**src/rtl/l2_cacheline_adaptor.sv**
```systemverilog
// Bridges the L2 single-beat line port to a 4-beat 64-bit memory burst bus.
// Reads assemble four beats into one line; writebacks split one line into four beats.
module l2_cacheline_adaptor #(
  parameter int LINE_W  = 256,
  parameter int BURST_W = 64,
  parameter int BEATS   = LINE_W / BURST_W
) (
  input  logic               clk,
  input  logic               rst_n,
  input  logic               line_read,
  input  logic               line_write,
  input  logic [31:0]        line_address,
  input  logic [LINE_W-1:0]  line_wdata,
  output logic [LINE_W-1:0]  line_rdata,
  output logic               line_resp,
  output logic               burst_read,
  output logic               burst_write,
  output logic [31:0]        burst_address,
  output logic [BURST_W-1:0] burst_wdata,
  input  logic [BURST_W-1:0] burst_rdata,
  input  logic               burst_resp
);

  localparam int BEAT_W = $clog2(BEATS);
  localparam int LG_BW  = $clog2(BURST_W);
  localparam int OFF_W  = $clog2(LINE_W / 8);
  localparam logic [BEAT_W-1:0] LAST = BEAT_W'(BEATS - 1);

  typedef enum logic [2:0] {IDLE, RD, RD_DONE, WR, WR_DONE} state_e;

  state_e              state_q, state_d;
  logic [BEAT_W-1:0]   beat_q, beat_d, beat_nxt;
  logic [31:0]         addr_q, addr_d;
  logic [LINE_W-1:0]   wline_q, wline_d;
  logic [LINE_W-1:0]   rline_q, rline_d;
  logic [BURST_W-1:0]  wdata_q, wdata_d;
  logic                resp_q, resp_d;
  logic                rd_q, rd_d;
  logic                wr_q, wr_d;

  assign beat_nxt = beat_q + 1'b1;

  always_comb begin
    state_d = state_q;
    beat_d  = beat_q;
    addr_d  = addr_q;
    wline_d = wline_q;
    rline_d = rline_q;
    wdata_d = wdata_q;
    resp_d  = 1'b0;
    rd_d    = rd_q;
    wr_d    = wr_q;
    unique case (state_q)
      IDLE: begin
        // Writeback is served before the fill so the victim line reaches memory first.
        if (line_write) begin
          addr_d  = {line_address[31:OFF_W], {OFF_W{1'b0}}};
          wline_d = line_wdata;
          wdata_d = line_wdata[BURST_W-1:0];
          beat_d  = '0;
          wr_d    = 1'b1;
          state_d = WR;
        end else if (line_read) begin
          addr_d  = {line_address[31:OFF_W], {OFF_W{1'b0}}};
          beat_d  = '0;
          rd_d    = 1'b1;
          state_d = RD;
        end
      end
      RD: begin
        if (burst_resp) begin
          rline_d[{beat_q, {LG_BW{1'b0}}} +: BURST_W] = burst_rdata;
          beat_d = beat_nxt;
          if (beat_q == LAST) begin
            rd_d    = 1'b0;
            resp_d  = 1'b1;
            state_d = RD_DONE;
          end
        end
      end
      WR: begin
        if (burst_resp) begin
          beat_d = beat_nxt;
          if (beat_q == LAST) begin
            wr_d    = 1'b0;
            resp_d  = 1'b1;
            state_d = WR_DONE;
          end else begin
            wdata_d = wline_q[{beat_nxt, {LG_BW{1'b0}}} +: BURST_W];
          end
        end
      end
      RD_DONE, WR_DONE: state_d = IDLE;
      default:          state_d = IDLE;
    endcase
  end

  always_ff @(posedge clk or negedge rst_n) begin
    if (!rst_n) begin
      state_q <= IDLE;
      beat_q  <= '0;
      addr_q  <= '0;
      wline_q <= '0;
      rline_q <= '0;
      wdata_q <= '0;
      resp_q  <= 1'b0;
      rd_q    <= 1'b0;
      wr_q    <= 1'b0;
    end else begin
      state_q <= state_d;
      beat_q  <= beat_d;
      addr_q  <= addr_d;
      wline_q <= wline_d;
      rline_q <= rline_d;
      wdata_q <= wdata_d;
      resp_q  <= resp_d;
      rd_q    <= rd_d;
      wr_q    <= wr_d;
    end
  end

  assign line_rdata    = rline_q;
  assign line_resp     = resp_q;
  assign burst_read    = rd_q;
  assign burst_write   = wr_q;
  assign burst_address = addr_q;
  assign burst_wdata   = wdata_q;

endmodule

```
**config.mk**
```make
export PLATFORM = ihp-sg13g2
export DESIGN_NAME = l2_cacheline_adaptor
export DESIGN_NICKNAME = d
export VERILOG_FILES = /design/src/rtl/l2_cacheline_adaptor.sv
export SDC_FILE = /design/constraint.sdc
export NUM_CORES = 1
export LEC_CHECK = 0
export ABC_AREA = 0
export BUFFER_PORTS_ARGS = -buffer_cell sg13g2_buf_2
export CAP_MARGIN = 20
export CORE_UTILIZATION = 54
export DETAILED_ROUTE_END_ITERATION = 16
export PLACE_DENSITY_LB_ADDON = 0.25
export SLEW_MARGIN = 40
export SYNTH_ARGS = -nofsm -noshare
export SYNTH_HDL_FRONTEND = slang
export SYNTH_SLANG_ARGS = --single-unit
```
**constraint.sdc**
```tcl
create_clock -name clk -period 1.4 [get_ports clk]
set_input_delay 0.28 -clock clk [delete_from_list [all_inputs] [get_ports clk]]
set_output_delay 0.28 -clock clk [all_outputs]
set_load 0.03 [all_outputs]
```
==> run summary, run 1 <==
Status: finished with violations
Failing checks: fanout limit
Predominant post-synthesis flop cell: dfrbpq_1
Gate Count Post-Synth: 1,843
CTS tree: built
Final Slew Violations: 0
Final std cells w/o fill: 2,929
Nets: 3,284
Critical R2R Capture: line_rdata[118]
Total length of routed wires: 117,000 um
Share of layout cells above drive strength 1: 0.338
Largest net degree at the start of global routing: 17
Max-Slew Margin vs Limit: 0.896
Fin area: 61,400 sq um
Setup Crit Path Kind: reg2reg
Fillers: 3,522
Critical path peak fanout: 7
DRT iter0 DRCs: 1,287
Synth top area cells: dfrbpq_1 (62%), mux2_1 (23%), buf_16 (2.3%)
Worst-Skew Late Latency: 0.35 ns
Chip Height: 334 um
Most common cell in the netlist: dfrbpq_1
Mean number of vias per cell: 6.42
Remaining Overflow, GRT: 0
R2R depth: 6
Tapcells inserted: 0
Leak pwr: 2.27 uW
Post-synth top area share: 0.620
Syn Area/Cell: 26.2 sq um
Sw Ratio: 0.264
WL per Instance: 40.0 um
YS warnings: 1
GPL Wtd Cong: 0.604
N_diodes: 0
Clock Path Buffers: 3
Area after DPL: 55,700 sq um
Mapped cell area: 48,300 sq um
Max Cap Violations: 0
Worst r2r src: state_q[2]
RSZ-0062 raised after global routing: false
Sequential power share: 0.505
Clock Skews: 0.0328 ns
Port buffer count: 701
Clock Sinks: 611
Min Tclk post-route: 1.30 ns
Power per cell area: 1260 nW/um^2
Hpwl dp: 91,600 um
Vias in the first global route: 19,600
Tcrit/Tclk final: 0.931
First-pass GRT wire length: 164,000 um
Htree depth: 4
Clock power frac: 0.197
Max IR drop VDD: 19,100 uV
Final hold vios: 0
Synth-to-Final Area Change: 27.1%
Max Freq: 0.767 GHz
GRT Util Overall: 0.129
Post-synthesis sequential area ratio: 0.620
Die width: 334 um
Crit start category: register
CTS clk-pin slew, worst paths: 0.02 ns
Boundary Pins: 712
Slew @ Worst Pin: 0.260 ns
Worst setup path start: state_q[2]
Placed Cells: 2,757
Comb power frac: 0.297
Switch Pwr: 20,300 uW
Worst R2R Setup Slack: 0.1 ns
Row count: 78
Data required, critical path: 1.62 ns
Root buffer cell: buf_16
Num CTS Buffers: 94
CP arrival: 1.53 ns
DIE AREA: 112,000 sq um
DRC: 0
Worst hold path type: in2reg
Synthesis-stage register bit count: 611
DRT Pass-1 Iters: 5
Initial core utilization: 0.549
Via count: 18,800
Antenna violations before repair: 0
Finish-stage setup viols: 0
Max-fanout violation count: 1
Int Pwr: 56,800 uW
Synth unique cells: 27
Synth area leader: dfrbpq_1
Core area: 88,000 sq um
Antenna-violating nets left: 0
Total negative slack: 0 ns
Critical Path End Type: register
Post-synth top cells: dfrbpq_1 (611), mux2_1 (603), inv_1 (70)
Critical path endpoint: line_rdata[118]
[sequential cells by signal, indices dropped and copies added (netlist names)]
| register | cells |
|---|---|
| state_q | 3 |
| burst_write | 1 |
| burst_wdata | 64 |
| beat_q | 2 |
| burst_read | 1 |
| burst_address | 27 |
| wline_q | 256 |
| line_rdata | 256 |
| line_resp | 1 |
[cells by family (layout without fill, tap and decap cells)]
| group | after synthesis | after routing | synth area share |
|---|---|---|---|
| flip-flops | 611 | 611 | 0.620 |
| multiplexers | 603 | 603 | 0.227 |
| AND/OR/NAND/NOR | 218 | 218 | 0.0394 |
| buffers and inverters | 211 | 1293 | 0.0647 |
| AO/OA/AOI/OAI | 198 | 198 | 0.0493 |
| other | 1 | 5 | 0.000150 |
| XOR/XNOR | 1 | 1 | 0.000301 |
[layout make-up]
type | instances | area [sq um] | area share
Sequential cell | 611 | 29900 | 0.487
Clock buffer | 98 | 4450 | 0.0724
Multi-Input combinational cell | 1020 | 15300 | 0.249
Inverter | 70 | 381 | 0.00620
Tie cell | 5 | 36.3 | 0.000591
Timing Repair Buffer | 1125 | 11300 | 0.184
[placed cells by master, fill, tap and decap left out, types with 3 or more instances in the layout]
master	n
a21o_1	65
a221oi_1	64
buf_1	179
buf_16	100
buf_2	799
buf_4	24
buf_8	50
dfrbpq_1	609
dlygate4sd3_1	71
inv_1	70
mux2_1	603
nand2b_1	64
nand3b_1	3
nor2_1	68
nor3_1	61
nor3_2	9
o21ai_1	66
tielo	5
[metal layers]
metal / global-route usage / routed length, um / vias up / part of all wire
Metal1: - / - / 9214 / -
Metal3: 0.208 / 51000 / 493 / 0.44
Metal4: 0.00212 / 3800 / 7 / 0.033
Metal5: 0 / 41 / - / 0.00035
Metal2: 0.317 / 62200 / 9103 / 0.53
[what timing repair did]
item                       4_1_cts  5_1_grt
setup buffers                    0        3
setup endpoints to repair        0      100
hold endpoints to repair         0       97
resized for setup                0       29
hold buffers                     0       71
[how the worst min path moves through the flow]
stage	from	end	slack (ns)	depth (start not counted)
global route	burst_rdata[17]	line_rdata[145]	0.001	2
floorplan	wline_q[55]	wline_q[55]	0.30	1
CTS	line_wdata[144]	wline_q[144]	0.05	2
detailed placement	burst_write	burst_write	0.28	2
finish	line_address[5]	burst_address[5]	0.14	2
global placement	burst_write	burst_write	0.28	2
[critical path, cell delays in order (launching register included)]
cell	delay [ns]
dfrbpq_1	0.22
nand3b_1	0.14
or2_1	0.19
nor3_2	0.15
buf_4	0.18
buf_1	0.15
mux2_1	0.18
[per-stage QoR]
step / power (uW) / hold WS [ns] / util / setup WS (ns)
2_1_floorplan: 53300 / 0.297 / - / 0.196
3_3_place_gp: 61100 / 0.281 / 0.632 / 0.0127
3_5_place_dp: 61600 / 0.283 / 0.633 / -0.0173
4_1_cts: 77000 / 0.0510 / 0.683 / 0.0315
5_1_grt: 79900 / 0.00116 / 0.698 / 0.00484
6_report: 77200 / 0.136 / 0.698 / 0.0967
[power groups by stage]
stage	registers (uW)	logic, uW	clock network, uW
after floorplan	42200	11100	0
after global placement	38900	22200	0
after detailed placement	39100	22500	0
after CTS	39000	22700	15300
after global routing	39600	24300	15900
final	39000	22900	15200
No activity file was read; power rests on OpenSTA's default activity.
==> run 2, diff against run 1 <==
--- a/config.mk
+++ b/config.mk
@@ -6,10 +6,10 @@
 export NUM_CORES = 1
 export LEC_CHECK = 0
 export ABC_AREA = 0
-export BUFFER_PORTS_ARGS = -buffer_cell sg13g2_buf_2
 export CAP_MARGIN = 20
-export CORE_UTILIZATION = 54
+export CORE_UTILIZATION = 60
 export DETAILED_ROUTE_END_ITERATION = 16
+export DONT_BUFFER_PORTS = 1
 export PLACE_DENSITY_LB_ADDON = 0.25
 export SLEW_MARGIN = 40
 export SYNTH_ARGS = -nofsm -noshare
==> run 2 against run 1 <==
  * The flow still finishes with violations (fanout limit)
  * Largest power group unchanged
  * Clock-buffer cell count is the same
  * Critical endpoint is now line_rdata[129]
  * Sequential share of layout area grew 7.2 points
  * Core utilization shrank 2.3 points
  * Routed wire length shrank 11%
  * Largest cell class unchanged
==> run summary, run 2 (synthesized netlist as in run 1, its figures left out) <==
Sw Ratio: 0.261 (-0.00253)
Setup Crit Path Kind: in2async
Tcrit/Tclk final: 0.917 (-0.0140)
Area after DPL: 48,200 sq um (-13%)
WL per Instance: 48.8 um (+22%)
GRT Util Overall: 0.126 (-0.00327)
Hold_ws: 0.0590 ns (-0.0765 ns)
Initial core utilization: 0.610 (+0.0610)
Total power: 73,200 uW (-5.1%)
CP arrival: 1.42 ns (-0.11 ns)
Utilization after layout: 0.675 (-0.0225)
N_diodes: 0 (unchanged)
Root buffer cell: buf_16
Fin area: 53,500 sq um (-13%)
Tapcells inserted: 0 (unchanged)
Int Pwr: 54,100 uW (-4.8%)
Clock Path Buffers: 3 (unchanged)
Power per cell area: 1370 nW/um^2 (+9.0%)
Switch Pwr: 19,100 uW (-6.0%)
Worst setup path start: rst_n
Fillers: 3,163 (-10%)
Remaining Overflow, GRT: 0 (unchanged)
Share of layout cells above drive strength 1: 0.109 (-0.229)
Boundary Pins: 712 (unchanged)
Max IR drop VDD: 29,300 uV (+54%)
Via count: 15,900 (-16%)
Sequential power share: 0.608 (+0.103)
Port buffer count: 0 (-100%)
Chip Height: 319 um (-4.6%)
Critical path peak fanout: 76 (+69)
DRT Pass-1 Iters: 5 (unchanged)
Nets: 2,495 (-24%)
GPL Wtd Cong: 0.616 (+1.9%)
Post-place setup slack: -1.01 ns (-0.992 ns)
Row count: 74 (-5.1%)
Die width: 319 um (-4.6%)
Htree depth: 4 (unchanged)
Worst r2r src: state_q[0]
Failing checks: fanout limit
Worst-Skew Late Latency: 0.33 ns (-0.02 ns)
Final Slew Violations: 0 (unchanged)
Synth-to-Final Area Change: 10.7%
Leak pwr: 2.10 uW (-7.5%)
Leading cell type in the layout, fill and taps excluded: dfrbpq_1
Slew @ Worst Pin: 0.261 ns (+0.000860 ns)
Max Freq: 0.779 GHz (+1.5%)
DRT iter0 DRCs: 971 (-25%)
Hpwl dp: 77,700 um (-15%)
Clock Sinks: 611 (unchanged)
Clock Skews: 0.00775 ns (-0.0250 ns)
CTS clk-pin slew, worst paths: 0.02 ns (about the same)
Most frequent cells in the layout: dfrbpq_1 (608), mux2_1 (603), buf_1 (214)
Vias in the first global route: 16,300 (-17%)
RSZ-0062 raised after global routing: false
Mean number of vias per cell: 7.42 (+15%)
Total length of routed wires: 104,000 um (-11%)
Largest net degree at the start of global routing: 537 (+520)
DRC: 0 (unchanged)
Data required, critical path: 1.54 ns (-0.08 ns)
Antenna violations before repair: 0 (unchanged)
Worst R2R Setup Slack: 0.12 ns (+0.02 ns)
Final setup margin: 0.116 ns (+0.0196 ns)
Max Cap Violations: 0 (unchanged)
CTS tree: built
Final hold vios: 0 (unchanged)
Clock power frac: 0.208 (+0.011)
First-pass GRT wire length: 143,000 um (-12%)
Critical Path End Type: async pin
Antenna-violating nets left: 0 (unchanged)
DIE AREA: 102,000 sq um (-9.0%)
Min Tclk post-route: 1.28 ns (-0.0196 ns)
Max-Slew Margin vs Limit: 0.896 (about the same)
Crit start category: input pin
Worst hold path type: in2async
Core area: 79,200 sq um (-10%)
Max-fanout violation count: 1 (unchanged)
Status: finished with violations
Comb power frac: 0.184 (-0.113)
Finish-stage setup viols: 0 (unchanged)
Num CTS Buffers: 94 (unchanged)
run 2: cell count changes in the layout (fill, tap and decap cells not counted), moves of 3 or more:
cell           previous run  this run
buf_4                    24        27
buf_8                    50        38
buf_2                   799        55
nor3_2                    9         4
nor3_1                   61        66
dlygate4sd3_1            71         0
buf_1                   179       214
run 2: path summary, 6_finish.rpt:
| path | endpoint | cells after the start |
|---|---|---|
| worst max register to register | line_rdata[73] | 6 |
| worst max-delay path | line_rdata[129] | 6 |
| worst min-delay path | line_rdata[109] | 0 |
| min in group clk | burst_wdata[0] | 2 |
| max in group clk | line_rdata[73] | 6 |
| worst min register to register | wline_q[5] | 1 |
run 2: layout make-up:
type                    instances  area (sq um)  area share
flip-flops and latches        611         29900       0.560
multi-input cells            1020         15200       0.285
clock buffers                  98          4450      0.0831
repair buffers                336          3430      0.0642
inverters                      70           381     0.00712
tie cells                       5          36.3    0.000679
run 2: worst max-delay path, cell delays in order:
cell and delay (ns):
buf_16 0.07, buf_1 0.16, buf_1 0.18, buf_1 0.19, buf_1 0.26, buf_1 0.27
run 2: repair_timing:
action / in CTS / in global routing
hold buffers: 0 / 0
pin swaps: 2 / 2
resized for setup: 15 / 18
endpoints found under the hold margin: 0 / 0
setup buffers: 2 / 10
endpoints found under the setup margin: 601 / 312
run 2: routing by layer:
metal   track usage  wire length (um)  vias up
Metal2        0.308             53600     7895
Metal5            0                 0        -
Metal4      0.00189              2730        0
Metal1            -                 -     7643
Metal3        0.204             48100      335
run 2: per-stage QoR:
stage	setup TNS [ns]	std cells
3_5_place_dp	-441.43	1942
3_3_place_gp	-14.69	1935
6_report	0	2140
4_1_cts	0	2041
2_1_floorplan	0	1847
5_1_grt	0	2140
run 2: power groups by stage:
stage | registers [uW] | logic, uW | clock network, uW
2_1_floorplan | 42200 | 11100 | 0
3_5_place_dp | 44800 | 13100 | 0
4_1_cts | 44600 | 13300 | 15300
5_1_grt | 45200 | 14600 | 15900
6_report | 44500 | 13500 | 15300
3_3_place_gp | 44600 | 12500 | 0
